The PDK used here is IHP SG13G2 with a modified .lib file: the timing, capacitance and power values were changed, while the .lef, .gds and wire RC files are unchanged. All results below are for the modified .lib, and differ from what the original PDK gives.

==> config.mk <==
export PLATFORM = ihp-sg13g2
export DESIGN_NAME = onehot_request_arbiter
export DESIGN_NICKNAME = d
export VERILOG_FILES = /design/src/rtl/onehot_request_arbiter.sv
export SDC_FILE = /design/constraint.sdc
export NUM_CORES = 1
export LEC_CHECK = 0
export ABC_CLOCK_PERIOD_IN_PS = 2000
export BUFFER_PORTS_ARGS = -buffer_cell sg13g2_buf_4
export CAP_MARGIN = 5
export CORE_ASPECT_RATIO = 1.2
export CORE_MARGIN = 17
export CORE_UTILIZATION = 56
export DETAILED_ROUTE_END_ITERATION = 8
export HOLD_SLACK_MARGIN = 0.15
export LIB_FILES = /design/modified/sg13g2_stdcell_typ_1p20V_25C.lib
export PLACE_DENSITY = 0.82
export SLEW_MARGIN = 10
export SYNTH_ARGS = -nofsm -noshare
export SYNTH_HDL_FRONTEND = slang
export SYNTH_SLANG_ARGS = --single-unit
==> constraint.sdc <==
create_clock -name i_clk -period 2 [get_ports i_clk]
set_clock_uncertainty 0.05 [all_clocks]
set_input_delay 0.1 -clock i_clk [delete_from_list [all_inputs] [get_ports i_clk]]
set_output_delay 0.1 -clock i_clk [all_outputs]
set_load 0.01 [all_outputs]
==> src/rtl/onehot_request_arbiter.sv <==
// onehot_request_arbiter
//   Captures rising edges on eight request lines into a pending vector and
//   hands them out one at a time as a registered one-hot grant under a
//   valid/ready handshake. The grant word always carries exactly one set bit
//   while o_grant_valid is high, so the downstream 8x3 encoder output is
//   meaningful whenever a grant is offered.
//
//   Configuration macro: ARB_FIXED_PRIO_EN
//     defined   -> fixed priority, lowest index wins, no round-robin pointer
//     undefined -> round-robin search starting at the pointer (default)
module onehot_request_arbiter #(
    parameter int NUM_REQ = 8,
    parameter int PTR_W   = 3
) (
    input  logic               i_clk,
    input  logic               i_rst_n,
    input  logic [NUM_REQ-1:0] i_req_in,
    output logic [NUM_REQ-1:0] o_grant_onehot,
    output logic               o_grant_valid,
    input  logic               i_grant_ready,
    output logic [NUM_REQ-1:0] o_pending,
    output logic               o_overflow
);

    // The handshake state is exactly "a grant is being offered".
    typedef enum logic {
        ST_IDLE  = 1'b0,
        ST_OFFER = 1'b1
    } state_t;

    state_t               r_state;
    state_t               w_state_next;

    logic [NUM_REQ-1:0]   r_req_d;
    logic [NUM_REQ-1:0]   r_pending;
    logic [NUM_REQ-1:0]   r_grant_onehot;
    logic                 r_overflow;

    logic [NUM_REQ-1:0]   w_rise;
    logic                 w_sel_found;
    logic [PTR_W-1:0]     w_sel;
    logic                 w_load;
    logic                 w_accept;
    logic [NUM_REQ-1:0]   w_clr;
    logic [NUM_REQ-1:0]   w_pending_next;
    logic                 w_overflow_next;

`ifndef ARB_FIXED_PRIO_EN
    logic [PTR_W-1:0]     r_rr_ptr;
`endif

    // Rising-edge detection against the previous cycle's request levels.
    // After reset r_req_d is zero, so a line already high counts as one event.
    always_comb begin
        w_rise = i_req_in & ~r_req_d;
    end

`ifdef ARB_FIXED_PRIO_EN
    // Fixed priority: the lowest-index pending line wins.
    always_comb begin
        w_sel       = '0;
        w_sel_found = 1'b0;
        for (int k = 0; k < NUM_REQ; k++) begin
            if (!w_sel_found && r_pending[k]) begin
                w_sel       = PTR_W'(k);
                w_sel_found = 1'b1;
            end
        end
    end
`else
    // Round-robin: search upward from the pointer, wrapping naturally through
    // the PTR_W-bit index arithmetic; the first pending line found wins.
    always_comb begin
        w_sel       = '0;
        w_sel_found = 1'b0;
        for (int k = 0; k < NUM_REQ; k++) begin
            if (!w_sel_found && r_pending[r_rr_ptr + PTR_W'(k)]) begin
                w_sel       = r_rr_ptr + PTR_W'(k);
                w_sel_found = 1'b1;
            end
        end
    end
`endif

    // A new grant is loaded whenever something is pending and the output slot
    // is free or being freed this cycle; w_sel_found is equivalent to a
    // non-zero pending vector. The cleared bit is the one being granted.
    always_comb begin
        w_accept        = (r_state == ST_OFFER) && i_grant_ready;
        w_load          = w_sel_found && ((r_state == ST_IDLE) || i_grant_ready);
        w_clr           = w_load ? (NUM_REQ'(1) << w_sel) : '0;
        w_pending_next  = (r_pending & ~w_clr) | w_rise;
        w_overflow_next = |(w_rise & r_pending & ~w_clr);
    end

    // Handshake next-state: stay offering while back-to-back loads continue,
    // fall back to idle once an accepted grant leaves nothing pending.
    always_comb begin
        w_state_next = r_state;
        case (r_state)
            ST_IDLE: begin
                if (w_load) begin
                    w_state_next = ST_OFFER;
                end
            end
            ST_OFFER: begin
                if (w_accept && !w_load) begin
                    w_state_next = ST_IDLE;
                end
            end
            default: begin
                w_state_next = ST_IDLE;
            end
        endcase
    end

    // Handshake state register.
    always_ff @(posedge i_clk or negedge i_rst_n) begin
        if (!i_rst_n) begin
            r_state <= ST_IDLE;
        end else begin
            r_state <= w_state_next;
        end
    end

    // Request history, pending events and the overflow pulse.
    always_ff @(posedge i_clk or negedge i_rst_n) begin
        if (!i_rst_n) begin
            r_req_d    <= '0;
            r_pending  <= '0;
            r_overflow <= 1'b0;
        end else begin
            r_req_d    <= i_req_in;
            r_pending  <= w_pending_next;
            r_overflow <= w_overflow_next;
        end
    end

    // Grant word: load a new one-hot grant, clear it on an accept with
    // nothing to follow, otherwise hold (this covers the stall case).
    always_ff @(posedge i_clk or negedge i_rst_n) begin
        if (!i_rst_n) begin
            r_grant_onehot <= '0;
        end else if (w_load) begin
            r_grant_onehot <= NUM_REQ'(1) << w_sel;
        end else if (w_accept) begin
            r_grant_onehot <= '0;
        end
    end

`ifndef ARB_FIXED_PRIO_EN
    // Round-robin pointer moves just past the line that was granted.
    always_ff @(posedge i_clk or negedge i_rst_n) begin
        if (!i_rst_n) begin
            r_rr_ptr <= '0;
        end else if (w_load) begin
            r_rr_ptr <= w_sel + PTR_W'(1);
        end
    end
`endif

    assign o_grant_onehot = r_grant_onehot;
    assign o_grant_valid  = (r_state == ST_OFFER);
    assign o_pending      = r_pending;
    assign o_overflow     = r_overflow;

endmodule

==> ihp-sg13g2_excerpts/config.mk <==
# Excerpt of ihp-sg13g2/config.mk
# The design's config.mk overrides what is set with ?=.
export DONT_USE_CELLS += \
sg13g2_lgcp_1 \
sg13g2_sighold \
sg13g2_slgcp_1 \
sg13g2_dfrbp_2
export IO_PLACER_V ?= Metal2
export IO_PLACER_H ?= Metal3
export MIN_ROUTING_LAYER    ?= Metal2
export MAX_ROUTING_LAYER    ?= Metal5
==> ihp-sg13g2_excerpts/tech.lef <==
# Excerpt of ihp-sg13g2/lef/sg13g2_tech.lef
LAYER Metal2
  TYPE ROUTING ;
  DIRECTION VERTICAL ;
  PITCH 0.48 ;
  WIDTH 0.20 ;
END Metal2
LAYER Metal3
  TYPE ROUTING ;
  DIRECTION HORIZONTAL ;
  PITCH 0.42 ;
  WIDTH 0.20 ;
END Metal3
LAYER Metal4
  TYPE ROUTING ;
  DIRECTION VERTICAL ;
  PITCH 0.48 ;
  WIDTH 0.20 ;
END Metal4
LAYER Metal5
  TYPE ROUTING ;
  DIRECTION HORIZONTAL ;
  PITCH 0.42 ;
  WIDTH 0.20 ;
END Metal5
# Excerpt of ihp-sg13g2/lef/sg13g2_stdcell.lef
SITE CoreSite
  CLASS CORE ;
  SIZE 0.48 BY 3.78 ;
END CoreSite
==> ihp-sg13g2_excerpts/setRC.tcl <==
# Excerpt of ihp-sg13g2/setRC.tcl
# kohm/um and pF/um, for estimates until the routed wires are extracted.
set_layer_rc -layer Metal2 -resistance 2.53519E-03 -capacitance 1.69121E-04
set_layer_rc -layer Metal3 -resistance 1.54329E-03 -capacitance 1.82832E-04
set_layer_rc -layer Metal4 -resistance 6.31424E-04 -capacitance 1.66454E-04
set_layer_rc -layer Metal5 -resistance 6.84051E-04 -capacitance 8.57431E-05
set_wire_rc -signal -resistance 2.07259E-03 -capacitance 1.73072E-04
set_wire_rc -clock -resistance 2.48603E-03 -capacitance 1.44812E-04
==> ihp-sg13g2_excerpts/modified/cells.lib <==
/* modified .lib (not the original values) */
/* Excerpt of the modified library that the flow read. It holds, for a selection of cell families,
   the type with the most instances after synthesis of the first run. Some cells of the worst setup
   path after layout of the first run are included. Some of that path's arcs have their delay table,
   with only the index points near the path's slews and loads. Where several tables fit an arc's
   edges, the slowest sets its delay; tables that set no delay on this path are left out. The other
   tables are samples, cut to their first index points. Everything else is left out. */
/* /design/modified/sg13g2_stdcell_typ_1p20V_25C.lib (modified) */
library (sg13g2_stdcell_typ_1p20V_25C) {
  delay_model : table_lookup;
  capacitive_load_unit (1,pf);
  leakage_power_unit : "1pW";
  time_unit : "1ns";
  voltage_unit : "1V";
  nom_voltage : 1.2;
  power_lut_template (POWER_7x7ds1) {
    variable_1 : input_transition_time;
    variable_2 : total_output_net_capacitance;
  }
  lu_table_template (TIMING_DELAY_7x7ds1) {
    variable_1 : input_net_transition;
    variable_2 : total_output_net_capacitance;
  }
  power_lut_template (passive_POWER_7x1ds1) {
    variable_1 : input_transition_time;
  }
  cell (sg13g2_a21oi_1) {
    area : 9.072;
    cell_leakage_power : 88.1473;
    pin (Y) {
      direction : "output";
      function : "!((A1*A2)+B1)";
    }
    pin (A1) {
      direction : "input";
      capacitance : 0.00355643;
    }
    pin (A2) {
      direction : "input";
      capacitance : 0.0035984;
    }
    pin (B1) {
      direction : "input";
      capacitance : 0.00339638;
    }
  }
  cell (sg13g2_a221oi_1) {
    area : 14.5152;
    pin (Y) {
      direction : "output";
      function : "!((A1*A2)+(B1*B2)+C1)";
      timing () {
        related_pin : "B2";
        timing_sense : negative_unate;
        timing_type : combinational;
        when : "(A1 * !A2 * B1 * !C1)";
        cell_rise (TIMING_DELAY_7x7ds1) {
          index_1 ("0.0966, 0.174, 0.3294");
          index_2 ("0.001, 0.0234");
          values ( \
            "0.124003, 0.307207", \
            "0.143315, 0.33155", \
            "0.172954, 0.37855" \
          );
        }
      }
    }
    pin (A1) {
      direction : "input";
      capacitance : 0.00350053;
    }
    pin (A2) {
      direction : "input";
      capacitance : 0.00354291;
    }
    pin (B1) {
      direction : "input";
      capacitance : 0.00345095;
    }
    pin (B2) {
      direction : "input";
      capacitance : 0.0035643;
    }
    pin (C1) {
      direction : "input";
      capacitance : 0.00336996;
    }
  }
  cell (sg13g2_and2_1) {
    area : 9.072;
    cell_leakage_power : 82.566;
    pin (X) {
      direction : "output";
      function : "(A*B)";
      timing () {
        related_pin : "B";
        timing_sense : positive_unate;
        timing_type : combinational;
        cell_fall (TIMING_DELAY_7x7ds1) {
          index_1 ("0.0186, 0.0966");
          index_2 ("0.001, 0.0234");
          values ( \
            "0.0516136, 0.0990906", \
            "0.0817874, 0.130214" \
          );
        }
      }
    }
    pin (A) {
      direction : "input";
      capacitance : 0.00343246;
    }
    pin (B) {
      direction : "input";
      capacitance : 0.00342376;
    }
  }
  cell (sg13g2_buf_1) {
    area : 7.2576;
    cell_leakage_power : 94.8726;
    pin (X) {
      direction : "output";
      function : "A";
      timing () {
        related_pin : "A";
        timing_sense : positive_unate;
        timing_type : combinational;
        cell_rise (TIMING_DELAY_7x7ds1) {
          index_1 ("0.0186, 0.0966");
          index_2 ("0.0234, 0.039, 0.0648, 0.108");
          values ( \
            "0.0749548, 0.103279, 0.150032, 0.22813", \
            "0.0969982, 0.125369, 0.172048, 0.250266" \
          );
        }
      }
    }
    pin (A) {
      direction : "input";
      capacitance : 0.00296504;
    }
  }
  cell (sg13g2_dfrbpq_1) {
    area : 48.9888;
    cell_leakage_power : 342.046;
    pin (Q) {
      direction : "output";
      function : "IQ";
      timing () {
        related_pin : "CLK";
        timing_sense : non_unate;
        timing_type : rising_edge;
        cell_rise (TIMING_DELAY_7x7ds1) {
          index_1 ("0.0186, 0.0966");
          index_2 ("0.001, 0.0234, 0.039");
          values ( \
            "0.0953503, 0.135149, 0.161572", \
            "0.118269, 0.158418, 0.184912" \
          );
        }
      }
    }
    pin (CLK) {
      direction : "input";
      capacitance : 0.00321283;
      internal_power () {
        rise_power (passive_POWER_7x1ds1) {
          index_1 ("0.0186, 0.0966, 0.174");
          values ( \
            "0.0227564, 0.0219606, 0.022015" \
          );
        }
      }
    }
    pin (D) {
      direction : "input";
      capacitance : 0.00164676;
    }
    pin (RESET_B) {
      direction : "input";
      capacitance : 0.00590053;
    }
    ff (IQ,IQN) {
      clear : "RESET_B'";
      clocked_on : "CLK";
      next_state : "D";
    }
  }
  cell (sg13g2_inv_1) {
    area : 5.4432;
    cell_leakage_power : 40.322;
    pin (Y) {
      direction : "output";
      function : "!(A)";
      timing () {
        related_pin : "A";
        timing_sense : negative_unate;
        timing_type : combinational;
        cell_rise (TIMING_DELAY_7x7ds1) {
          index_1 ("0.0186, 0.0966");
          index_2 ("0.001, 0.0234, 0.039");
          values ( \
            "0.0168631, 0.0696155, 0.105072", \
            "0.0326634, 0.104451, 0.14132" \
          );
        }
      }
    }
    pin (A) {
      direction : "input";
      capacitance : 0.00272408;
    }
  }
  cell (sg13g2_mux2_1) {
    area : 18.144;
    cell_leakage_power : 197.071;
    pin (X) {
      direction : "output";
      function : "(!S*A0)+(S*A1)";
      timing () {
        related_pin : "A1";
        timing_sense : positive_unate;
        timing_type : combinational;
        cell_fall (TIMING_DELAY_7x7ds1) {
          index_1 ("0.0186, 0.0966, 0.174");
          index_2 ("0.001, 0.0234");
          values ( \
            "0.0737151, 0.130544", \
            "0.097793, 0.155372", \
            "0.116051, 0.175245" \
          );
        }
      }
      internal_power () {
        related_pin : "S";
        rise_power (POWER_7x7ds1) {
          index_1 ("0.0186, 0.0966, 0.174");
          index_2 ("0.001, 0.0234, 0.039");
          values ( \
            "0.0100752, 0.0104977, 0.0105282", \
            "0.00997383, 0.0103749, 0.0104397", \
            "0.0099392, 0.0102617, 0.01033" \
          );
        }
      }
    }
    pin (A0) {
      direction : "input";
      capacitance : 0.0025303;
    }
    pin (A1) {
      direction : "input";
      capacitance : 0.002625;
    }
    pin (S) {
      direction : "input";
      capacitance : 0.00459578;
    }
  }
  cell (sg13g2_nand2_1) {
    area : 7.2576;
    cell_leakage_power : 51.9972;
    pin (Y) {
      direction : "output";
      function : "!(A*B)";
    }
    pin (A) {
      direction : "input";
      capacitance : 0.00328996;
    }
    pin (B) {
      direction : "input";
      capacitance : 0.00339506;
    }
  }
  cell (sg13g2_nand2b_1) {
    area : 9.072;
    pin (Y) {
      direction : "output";
      function : "!(!A_N*B)";
      timing () {
        related_pin : "B";
        timing_sense : negative_unate;
        timing_type : combinational;
        cell_fall (TIMING_DELAY_7x7ds1) {
          index_1 ("0.0186, 0.0966");
          index_2 ("0.001, 0.0234, 0.039");
          values ( \
            "0.0306629, 0.10733, 0.159134", \
            "0.049547, 0.136052, 0.188606" \
          );
        }
      }
    }
    pin (A_N) {
      direction : "input";
      capacitance : 0.00255609;
    }
    pin (B) {
      direction : "input";
      capacitance : 0.00344892;
    }
  }
  cell (sg13g2_nor2_1) {
    area : 7.2576;
    cell_leakage_power : 68.8265;
    pin (Y) {
      direction : "output";
      function : "!(A+B)";
    }
    pin (A) {
      direction : "input";
      capacitance : 0.00367922;
    }
    pin (B) {
      direction : "input";
      capacitance : 0.00353206;
    }
  }
  cell (sg13g2_nor4_1) {
    area : 10.8864;
    pin (Y) {
      direction : "output";
      function : "!(A+B+C+D)";
      timing () {
        related_pin : "B";
        timing_sense : negative_unate;
        timing_type : combinational;
        cell_rise (TIMING_DELAY_7x7ds1) {
          index_1 ("0.0186, 0.0966, 0.174");
          index_2 ("0.001, 0.0234");
          values ( \
            "0.0643643, 0.219133", \
            "0.0789003, 0.234382", \
            "0.0886211, 0.246564" \
          );
        }
      }
    }
    pin (A) {
      direction : "input";
      capacitance : 0.00361397;
    }
    pin (B) {
      direction : "input";
      capacitance : 0.00363363;
    }
    pin (C) {
      direction : "input";
      capacitance : 0.00359652;
    }
    pin (D) {
      direction : "input";
      capacitance : 0.00342743;
    }
  }
  cell (sg13g2_o21ai_1) {
    area : 9.072;
    cell_leakage_power : 91.1808;
    pin (Y) {
      direction : "output";
      function : "!((A1+A2)*B1)";
      timing () {
        related_pin : "A1";
        timing_sense : negative_unate;
        timing_type : combinational;
        cell_rise (TIMING_DELAY_7x7ds1) {
          index_1 ("0.0186, 0.0966, 0.174");
          index_2 ("0.001, 0.0234, 0.039");
          values ( \
            "0.0588205, 0.196792, 0.291266", \
            "0.0839065, 0.225308, 0.320031", \
            "0.100218, 0.249713, 0.344783" \
          );
        }
      }
      internal_power () {
        related_pin : "B1";
        rise_power (POWER_7x7ds1) {
          index_1 ("0.0186, 0.0966");
          index_2 ("0.001, 0.0234, 0.039");
          values ( \
            "0.00319336, 0.00416174, 0.00414737", \
            "0.00290417, 0.00371669, 0.00379017" \
          );
        }
      }
    }
    pin (A1) {
      direction : "input";
      capacitance : 0.0043493;
    }
    pin (A2) {
      direction : "input";
      capacitance : 0.00430937;
    }
    pin (B1) {
      direction : "input";
      capacitance : 0.00414042;
    }
  }
  cell (sg13g2_or2_1) {
    area : 9.072;
    cell_leakage_power : 70.0859;
    pin (X) {
      direction : "output";
      function : "(A+B)";
      timing () {
        related_pin : "A";
        timing_sense : positive_unate;
        timing_type : combinational;
        cell_rise (TIMING_DELAY_7x7ds1) {
          index_1 ("0.0186, 0.0966");
          index_2 ("0.001, 0.0234, 0.039");
          values ( \
            "0.0417114, 0.0905323, 0.122673", \
            "0.0692125, 0.118421, 0.1506" \
          );
        }
      }
    }
    pin (A) {
      direction : "input";
      capacitance : 0.00288844;
    }
    pin (B) {
      direction : "input";
      capacitance : 0.00268763;
    }
  }
  cell (sg13g2_xnor2_1) {
    area : 14.5152;
    cell_leakage_power : 183.081;
    pin (Y) {
      direction : "output";
      function : "!(A^B)";
      timing () {
        related_pin : "A";
        timing_sense : non_unate;
        timing_type : combinational;
        cell_rise (TIMING_DELAY_7x7ds1) {
          index_1 ("0.0186, 0.0966, 0.174");
          index_2 ("0.001, 0.0234");
          values ( \
            "0.0380773, 0.13049", \
            "0.0573565, 0.153008", \
            "0.069333, 0.172457" \
          );
        }
      }
    }
    pin (A) {
      direction : "input";
      capacitance : 0.00781429;
    }
    pin (B) {
      direction : "input";
      capacitance : 0.00707275;
    }
  }
}
The following results are with the modified .lib, not the original.
---- Cells and area after synthesis of the first run, for the excerpt's cell types ----
cells by type
  library cell                   number  total area (um^2)
  dfrbpq_1                       29      1420.7
  o21ai_1                        19      172.4
  nand2_1                        19      137.9
  mux2_1                         17      308.4
  nor2_1                         17      123.4
  buf_1                          16      116.1
  nand2b_1                       15      136.1
  a21oi_1                        13      117.9
  inv_1                          12      65.3
  and2_1                         11      99.8
  a221oi_1                       7       101.6
  nor4_1                         7       76.2
  or2_1                          5       45.4
  xnor2_1                        1       14.5
  types not in the excerpt (15)  72      1010.3
  all cells                      260     3946.0

---- Cell delays on the worst setup path of the routed design of the first run ----
With extracted wires. A load is pins plus wire; the timer also models wire resistance, so a delay can differ from the table's value at that load.
start of the path
  path kind ............................... register to register
  clock arrival at the launching flip-flop .. 0.1351 ns
arcs
  library cell  timing arc  edges       wire delay to the input (ns)  slew at the input (ns)  fanout  load capacitance (pF)  cell delay (ns)
  dfrbpq_1      CLK->Q      rise->rise  0.0000                        0.0226                  6       0.0325                 0.1516
  buf_1         A->X        rise->rise  0.0002                        0.0837                  7       0.0408                 0.1246
  mux2_1        S->X        rise->fall  0.0004                        0.1114                  3       0.0147                 0.1645
  mux2_1        A1->X       fall->fall  0.0002                        0.0528                  4       0.0174                 0.1260
  and2_1        B->X        fall->fall  0.0001                        0.0592                  4       0.0187                 0.1050
  nor4_1        B->Y        fall->rise  0.0002                        0.0566                  2       0.0099                 0.1333
  a22oi_1       B2->Y       rise->fall  0.0001                        0.1312                  3       0.0152                 0.1294
  a221oi_1      B2->Y       fall->rise  0.0002                        0.1123                  2       0.0078                 0.1842
  a21o_1        B1->X       rise->rise  0.0001                        0.1505                  4       0.0160                 0.1349
  buf_1         A->X        rise->rise  0.0001                        0.0703                  7       0.0326                 0.1059
  nand2b_1      B->Y        rise->fall  0.0006                        0.0900                  3       0.0137                 0.0966
  a22oi_1       A1->Y       fall->rise  0.0001                        0.0771                  1       0.0079                 0.1061
  nand4_1       B->Y        rise->fall  0.0001                        0.0930                  1       0.0038                 0.0964
at the end point
  data arrival time ....................... 1.7961 ns
  required time ........................... 2.0096 ns
  slack ................................... 0.2135 ns

The following results are with the modified .lib, not the original.
==> reports/metrics.yaml, run 1 <==
status:
  status: "finished, final reports clean"
synth:
  yosys.area_share.simple_pct: 25.5
  netlist_top_cells_area: "dfrbpq_1 (36%), mux2_1 (7.8%), mux4_1 (7.7%), o21ai_1 (4.4%), a21o_1 (3.9%)"
  ys_ff_latch: 29
  seq_area_frac_synth_pct: 36.0
  yosysTopAreaCell: "dfrbpq_1"
  ys_warn_count: 1
  synth_top_area_share_pct: 36.0
  synth_area_um2: 3950
  synthCells: 260
  synth_compound_area_share_pct: 16.4
  synth.area.mux_share_pct: 15.5
  syn-num-nets: 271
  yosys.cell_types.count: 29
  synth_xor_area_share_pct: 0.736
  synth_comb_area_leader: "simple AND/OR/NAND/NOR gates"
  syn_avg_cell_area_um2: 15.2
detailed_routing:
  drc: 0
  drtIter0Drc: 108
  avgViaCountPerCell: 6.99
  final_antenna_net_count: 0
  wl_um: 8460
  wl_per_cell_um: 26.4
  first_pass_iters: 4
  vias: 2245
worst_hold_path:
  hp-class: "flip-flop to flip-flop"
  whs_endpoint: "o_grant_onehot[3]"
  whs_path_depth: 2
  hp-start: "o_grant_onehot[3]"
floorplanning:
  coreArea_um2: 6640
  taps: 0
  die_w_um: 111
  io_pins: 29
  die-area_um2: 13900
  rows: 23
  initial_core_util_pct: 59.5
  die_y_um: 126
power:
  p_per_area_nw_per_um2: 1020
  peakVddDrop_mv: 6.87
  p_leak_nw: 92.0
worst_setup_path:
  r2r_slack_ns: 0.21
  r2r_start: "r_rr_ptr[2]"
  crit_fanout: 7
  r2r_end: "o_overflow"
  critPathKind: "flip-flop to flip-flop"
  cp.arrival_ns: 1.80
  crit_required_ns: 2.01
  start_kind: "flip-flop"
  ff2ff_path_depth: 12
  cp-end-kind: "flip-flop"
timing:
  drv_slew: 0
  hold_violations: 0
  fmax_ghz: 0.560
  holdWs_ns: 0.150
  worst_pin_slew_ns: 0.352
  fin_tns_setup_ns: 0
  drv_fanout: 0
  rsz0062_at_grt: "no"
  finalSetupViolCount: 0
  maxSlewHeadroom_pct: 86.0
  period_needed_ns: 1.79
  period_share_pct: 89.3
clock_network:
  numCtsBuffers: 9
  root_buffer: "buf_4"
  cts.repair.resized: 0
  hold_buffers: 11
  path_clk_slew_ns: 0.03
  clk_latency_ns: 0.14
  htree_num_levels: 3
  postCtsSetupRepairBufs: 0
  clock-sinks: 29
  clock_path_buffers: 2
  cts_tree: "built"
global_route:
  grt_antenna_before_repair: 0
  grt_max_degree: 9
  track_usage_pct: 8.94
  grt_pass1_vias: 2146
  grt-ovfl-total: 0
  grt_pass1_wl_um: 13900
final_layout:
  fillCellCount: 303
  areaGrowthSynthToFinish_pct: 20.4
  nets: 331
  final_cell_mix: "buf_4 (37), buf_1 (30), dfrbpq_1 (29), o21ai_1 (19), nand2_1 (19)"
  final_common_cell: "buf_4"
  antenna_cells: 0
  drive_gt1_share_pct: 13.1
flow_run:
  cap_violations: 0
place:
  place_congestion: 0.520
  port_buffers: 28
  hpwl_um: 6330
## routing by layer
metal / vias up / routed length [um] / track usage (%)
Metal5: - / 19 / 0
Metal4: 2 / 808 / 0.725
Metal3: 133 / 3150 / 11.0
Metal2: 1028 / 4480 / 26.2
Metal1: 1082 / - / -
## how the worst max path moves through the flow
stage | start | to | cells past startpoint
after detailed placement | r_rr_ptr[2] | o_overflow | 12
after global routing | r_rr_ptr[2] | o_overflow | 12
after global placement | r_rr_ptr[2] | o_overflow | 12
final | r_rr_ptr[2] | o_overflow | 12
after floorplan | r_rr_ptr[2] | o_overflow | 12
after CTS | r_rr_ptr[2] | o_overflow | 12
## critical path: stages (launching register included)
cell,delay [ns]
dfrbpq_1,0.15
buf_1,0.12
mux2_1,0.16
mux2_1,0.13
and2_1,0.11
nor4_1,0.13
a22oi_1,0.13
a221oi_1,0.18
a21o_1,0.13
buf_1,0.11
nand2b_1,0.10
a22oi_1,0.11
nand4_1,0.10
## flip-flops by register name, summed over array words and instances (netlist names)
name and cells:
o_grant_onehot 8, o_grant_valid 1, o_overflow 1, o_pending 8
r_req_d 8, r_rr_ptr 3
## cell usage after synthesis, drive strengths merged
master,number
nand4,2
buf,20
nor2b,10
a221oi,7
nor4,7
nand3,2
xnor2,1
mux4,8
o21ai,19
and2,11
a21o,13
nand2b,15
or2,5
nand2,19
nor2,17
nor3,10
xor2,1
and4,1
a22oi,8
mux2,17
dfrbpq,29
and3,4
a21oi,13
inv,13
nand3b,8
## per-stage QoR
step	total power, mW	std cells	setup WS, ns	utilization (%)	instance area [um^2]
after detailed placement	4.37	298	0.229	66.5	4410
after global routing	5.07	321	0.0488	71.6	4750
final	4.85	321	0.213	71.6	4750
after floorplan	3.85	260	0.502	-	3950
after global placement	4.34	298	0.298	66.5	4410
after CTS	4.82	321	0.230	71.6	4750
## cells by family after synthesis
| family | after synthesis |
|---|---|
| muxes | 25 |
| xor gates and xnor gates | 2 |
| and+or+nand+nor | 111 |
| DFF | 29 |
| AOI/OAI and AO/OA | 60 |
| buffers and inverters | 33 |
## report_power, final
group / total (mW) / switching (mW) / internal (mW)
registers: 2.20 / 0.136 / 2.07
clock network: 0.415 / 0.159 / 0.256
logic: 2.23 / 1.02 / 1.21
## layout make-up
type	instances	area [um^2]	share of cell area, %
sequential	29	1420	29.9
multi-input combinational	198	2300	48.3
inverter	13	72.6	1.53
clock buffer	12	158	3.32
timing repair buffer	69	804	16.9
Power figures use the tool's default switching activity.
==> run 2: changes to the inputs <==
Settings changed: CELL_PAD_IN_SITES_DETAIL_PLACEMENT set to 1, CELL_PAD_IN_SITES_GLOBAL_PLACEMENT set to 1, CORE_UTILIZATION 56 to 47, PLACE_DENSITY 0.82 to 0.86.
The following results are with the modified .lib, not the original.
==> reports/metrics.yaml, run 2 (synthesis gave the netlist of run 1 again) <==
timing:
  drv_slew: 0  # unchanged
  drv_fanout: 0  # unchanged
  hold_violations: 0  # unchanged
  period_share_pct: 95.5  # +6.2 points
  period_needed_ns: 1.91  # +0.124 ns
  fmax_ghz: 0.523  # -6.5%
  rsz0062_at_grt: "no"
  finalSetupViolCount: 0  # unchanged
  maxSlewHeadroom_pct: 89.0  # +3.0 points
  fin_tns_setup_ns: 0  # unchanged
  worst_pin_slew_ns: 0.277  # -0.0750 ns
global_route:
  track_usage_pct: 10.9  # +2.0 points
  grt_antenna_before_repair: 0  # unchanged
  grt_pass1_vias: 2439  # +14%
  grt_pass1_wl_um: 18500  # +33%
  grt-ovfl-total: 0  # unchanged
  grt_max_degree: 9  # unchanged
detailed_routing:
  drt-metal2-wl_um: 6300  # +41%
  final_antenna_net_count: 0  # unchanged
  drtIter0Drc: 214  # +98%
  avgViaCountPerCell: 7.44  # +6.4%
  wl_um: 11900  # +41%
  drc: 0  # unchanged
  metal3WireLength_um: 3910  # +24%
  first_pass_iters: 4  # unchanged
  vias: 2411  # +7.4%
  wl_metal4_um: 1690  # +110%
  wl_per_cell_um: 36.8  # +40%
clock_network:
  root_buffer: "buf_4"
  clk_latency_ns: 0.14  # about the same
  cts_tree: "built"
  clock_path_buffers: 2  # unchanged
  path_clk_slew_ns: 0.03  # about the same
  numCtsBuffers: 9  # unchanged
  clock-sinks: 29  # unchanged
  cts.repair.resized: 0  # unchanged
  htree_num_levels: 3  # unchanged
worst_setup_path:
  crit_fanout: 7  # unchanged
  crit_required_ns: 2.01  # about the same
  start_kind: "flip-flop"
  critPathKind: "flip-flop to flip-flop"
  r2r_slack_ns: 0.09  # -0.12 ns
  cp-end-kind: "flip-flop"
  r2r_end: "o_overflow"
  cp-endpoint: "o_overflow"
  r2r_start: "r_rr_ptr[1]"
  ff2ff_path_depth: 12  # unchanged
  cp.arrival_ns: 1.92  # +0.12 ns
  startpoint: "r_rr_ptr[1]"
place:
  port_buffers: 28  # unchanged
  place_congestion: 0.493  # -5.1%
  dp_cells: 299  # +0.34%
  hpwl_um: 7370  # +16%
floorplanning:
  initial_core_util_pct: 48.4  # -11 points
  taps: 0  # unchanged
  die_y_um: 134  # +6.7%
  io_pins: 29  # unchanged
  rows: 26  # +13%
  coreArea_um2: 8160  # +23%
  die_w_um: 118  # +6.3%
  die-area_um2: 15800  # +13%
flow_run:
  cap_violations: 0  # unchanged
final_layout:
  final_common_cell: "buf_4"
  fin_cells: 324  # +0.93%
  drive_gt1_share_pct: 13.6  # +0.50 points
  antenna_cells: 0  # unchanged
  areaGrowthSynthToFinish_pct: 21.2
  multiInputGateArea_um2: 2300  # unchanged
  nets: 334  # +0.91%
  final-seq-area_um2: 1420  # unchanged
  fillCellCount: 539  # +78%
  final_util_pct: 58.6  # -13 points
  final_cell_mix: "buf_4 (37), buf_1 (30), dfrbpq_1 (29), o21ai_1 (19), nand2_1 (19)"
power:
  p_seq_share_pct: 44.4  # -1.0 points
  p_sw_mw: 1.50  # +13%
  intPower_mw: 3.54  # +0.27%
  p_per_area_nw_per_um2: 1050  # +3.1%
  switching_share_pct: 29.7  # +2.5 points
  p_leak_nw: 121  # +31%
  p_total_mw: 5.03  # +3.8%
  combPwrFrac_pct: 47.1  # +1.1 points
  peakVddDrop_mv: 10.8  # +57%
  power_frac_clock_pct: 8.5  # about the same
worst_hold_path:
  hp-start: "o_grant_onehot[4]"
  hp-class: "flip-flop to flip-flop"
status:
  status: "finished, final reports clean"
## run 2: cell types whose count changed in the layout (fill, tap and decap cells not counted)
cell / delta
buf_2: +2
dlygate4sd3_1: +1
## run 2: power groups by stage
stage          combinational (mW)  clock (mW)  sequential [mW]
2_1_floorplan                1.68           0             2.17
3_3_place_gp                 2.16           0             2.21
3_5_place_dp                 2.23           0             2.22
4_1_cts                      2.27       0.426             2.21
5_1_grt                      2.53       0.461             2.25
6_report                     2.37       0.429             2.23
## run 2: worst min path at each step
| stage | end | cells after the start | slack [ns] |
|---|---|---|---|
| 4_1_cts | o_grant_onehot[3] | 2 | 0.15 |
| 5_1_grt | o_grant_onehot[5] | 2 | 0.17 |
| 6_report | o_grant_onehot[4] | 2 | 0.16 |
| 3_3_place_gp | r_req_d[3] | 1 | 0.11 |
| 3_5_place_dp | r_req_d[3] | 1 | 0.11 |
| 2_1_floorplan | r_req_d[0] | 0 | 0.07 |
## run 2: worst max-delay path: stages, from the launching register on
cell and delay, ns:
dfrbpq_1 0.18, buf_1 0.15, buf_1 0.13, mux4_1 0.20
nand3b_1 0.04, and2_1 0.10, o21ai_1 0.07, a221oi_1 0.17
a21o_2 0.16, nand4_1 0.18, nand2b_1 0.17, a22oi_1 0.14
nand4_1 0.11
## run 2: routing by layer
| metal | vias to the layer above | global-route usage [%] | part of all wire [%] |
|---|---|---|---|
| Metal2 | 1153 | 32.6 | 53 |
| Metal3 | 171 | 11.5 | 33 |
| Metal1 | 1084 | - | - |
| Metal5 | - | 0 | 0.12 |
| Metal4 | 3 | 3.14 | 14 |
## run 2: cell type report
cell class                 instances  area share (%)
clock buffer                      12            3.30
multi-input combinational        198            48.0
sequential                        29            29.7
inverter                          13            1.52
timing repair buffer              72            17.5
## run 2: repair_timing
item / 4_1_cts / 5_1_grt
setup endpoints to repair: 0 / 1
setup buffers: 0 / 1
endpoints found under the hold margin: 25 / 0
hold buffers: 12 / 0
## run 2: through the flow
| stage | hold WS, ns | setup slack (ns) | cell area [um^2] |
|---|---|---|---|
| global route | 0.166 | 0.0134 | 4780 |
| finish | 0.156 | 0.0892 | 4780 |
| floorplan | 0.0697 | 0.502 | 3950 |
| global placement | 0.109 | 0.316 | 4420 |
| detailed placement | 0.110 | 0.260 | 4420 |
| CTS | 0.151 | 0.256 | 4780 |
==> run 3: changes to the inputs <==
Settings changed: ABC_CLOCK_PERIOD_IN_PS 2000 to 2120.
Clock period 2 ns to 2.12 ns, I/O delays scaled along.
The following results are with the modified .lib, not the original.
==> reports/metrics.yaml, run 3 (synthesis gave the netlist of run 1 again) <==
status:
  status: "finished, final reports clean"
global_route:
  grt_antenna_before_repair: 0  # unchanged
  track_usage_pct: 10.1  # -0.80 points
  grt-ovfl-total: 0  # unchanged
  grt_pass1_wl_um: 17500  # -5.5%
  grt_max_degree: 9  # unchanged
  grt_pass1_vias: 2435  # -0.16%
clock_network:
  cts_tree: "built"
  clock-sinks: 29  # unchanged
  root_buffer: "buf_4"
  clk_latency_ns: 0.14  # about the same
  numCtsBuffers: 9  # unchanged
  clock_path_buffers: 2  # unchanged
  path_clk_slew_ns: 0.03  # about the same
  cts.repair.resized: 0  # unchanged
  htree_num_levels: 3  # unchanged
place:
  dp_cells: 297  # -0.67%
  hpwl_um: 6900  # -6.4%
  place_congestion: 0.491  # -0.43%
  port_buffers: 28  # unchanged
worst_setup_path:
  crit_fanout: 8  # +1
  startpoint: "r_rr_ptr[2]"
  cp.arrival_ns: 1.98  # +0.06 ns
  cpPeakStageDelay_ns: 0.28  # +0.08 ns
  r2r_slack_ns: 0.15  # +0.06 ns
  cp_slowest_cell: "a221oi_1"
  crit_required_ns: 2.13  # +0.12 ns
  r2r_start: "r_rr_ptr[2]"
  cp-end-kind: "flip-flop"
  path_cells: "buf_1, buf_1, mux2_1, nor2_1, a221oi_1, nor2_1, a221oi_1, a221oi_1, a21o_1, buf_1, or2_1, a22oi_1, nand4_1"
  critPathKind: "flip-flop to flip-flop"
  start_kind: "flip-flop"
timing:
  period_share_pct: 92.9  # -2.7 points
  maxSlewHeadroom_pct: 79.9  # -9.1 points
  drv_fanout: 0  # unchanged
  fmax_ghz: 0.508  # -3.0%
  hold_violations: 0  # unchanged
  finalSetupViolCount: 0  # unchanged
  fin_tns_setup_ns: 0  # unchanged
  period_needed_ns: 1.97  # +0.0584 ns
  rsz0062_at_grt: "no"
  worst_pin_slew_ns: 0.504  # +0.227 ns
  drv_slew: 0  # unchanged
power:
  power_frac_clock_pct: 8.4  # about the same
  p_seq_share_pct: 43.9  # -0.5 points
  p_leak_nw: 118  # -2.2%
  p_per_area_nw_per_um2: 989  # -6.0%
  combPwrFrac_pct: 47.7  # +0.6 points
  intPower_mw: 3.36  # -5.0%
  peakVddDrop_mv: 8.56  # -21%
  switching_share_pct: 29.3  # -0.40 points
  p_sw_mw: 1.39  # -6.8%
final_layout:
  nets: 334  # unchanged
  areaGrowthSynthToFinish_pct: 21.8
  final_common_cell: "buf_4"
  final_cell_mix: "buf_4 (37), dfrbpq_1 (29), buf_1 (29), o21ai_1 (19), nand2_1 (19)"
  fin_cells: 324  # unchanged
  fillCellCount: 563  # +4.5%
  antenna_cells: 0  # unchanged
  drive_gt1_share_pct: 13.0  # -0.62 points
detailed_routing:
  drc: 0  # unchanged
  final_antenna_net_count: 0  # unchanged
  first_pass_iters: 4  # unchanged
  avgViaCountPerCell: 7.21  # -3.1%
  vias: 2336  # -3.1%
  drtIter0Drc: 244  # +14%
  wl_um: 11100  # -7.2%
  wl_per_cell_um: 34.1  # -7.2%
floorplanning:
  initial_core_util_pct: 48.4  # unchanged
  die_w_um: 118  # unchanged
  taps: 0  # unchanged
  coreArea_um2: 8160  # unchanged
  io_pins: 29  # unchanged
  rows: 26  # unchanged
  die-area_um2: 15800  # unchanged
  die_y_um: 134  # unchanged
flow_run:
  cap_violations: 0  # unchanged
worst_hold_path:
  hp-start: "r_req_d[3]"
  hp-class: "flip-flop to flip-flop"
-- run 3: cell types whose count changed in the layout (fill, tap and decap cells not counted) --
cell | previous run | this run
dlygate4sd3_1 | 12 | 15
buf_2 | 5 | 3
buf_1 | 30 | 29
-- run 3: repair_timing --
item / 4_1_cts / 5_1_grt
setup buffers: 0 / 0
hold buffers: 15 / 0
endpoints found under the setup margin: 0 / 1
endpoints found under the hold margin: 28 / 0
-- run 3: cell type report --
| type | count | area, um^2 | area share [%] |
|---|---|---|---|
| multi-input combinational | 198 | 2300 | 47.7 |
| sequential | 29 | 1420 | 29.5 |
| timing repair buffer | 72 | 862 | 17.9 |
| clock buffer | 12 | 158 | 3.28 |
| inverter | 13 | 72.6 | 1.51 |
-- run 3: worst paths after layout --
| path | end | cells after the start |
|---|---|---|
| worst max-delay path | o_overflow | 13 |
| worst min-delay path | o_pending[3] | 2 |
| worst max register to register | o_overflow | 13 |
| worst min register to register | o_pending[3] | 2 |
| max in group asynchronous | r_req_d[5] | 4 |
| min in group asynchronous | r_req_d[0] | 2 |
-- run 3: metrics by stage --
stage                     power [mW]  setup WS, ns  util (%)  hold slack, ns  area [um^2]
final                           4.76         0.151      58.9           0.171         4810
after global routing            4.95       0.00134      58.9           0.175         4810
after CTS                       4.63         0.309      58.9           0.157         4810
after detailed placement        4.17         0.312      54.0           0.115         4410
after global placement          4.11         0.391      54.0           0.115         4410
after floorplan                 3.63         0.622         -          0.0757         3950
-- run 3: power groups by stage --
stage | clock network [mW] | logic, mW | registers [mW]
6_report | 0.401 | 2.27 | 2.09
5_1_grt | 0.430 | 2.42 | 2.10
4_1_cts | 0.395 | 2.16 | 2.07
3_5_place_dp | 0 | 2.08 | 2.08
3_3_place_gp | 0 | 2.04 | 2.08
2_1_floorplan | 0 | 1.58 | 2.05
-- run 3: metal layers --
layer   GRT usage (%)  vias to the layer above  routed length (um)
Metal3           12.0                      118                3990
Metal2           30.1                     1119                6060
Metal1              -                     1097                   -
Metal4           1.14                        2                 999
Metal5              0                        -                  10
-- run 3: critical path: cells and delay by family, from the launching register on --
kind,cells,cell delay [ns]
compound gates,5,0.86
simple gates,4,0.37
buf+inv,3,0.35
flops,1,0.15
mux,1,0.10
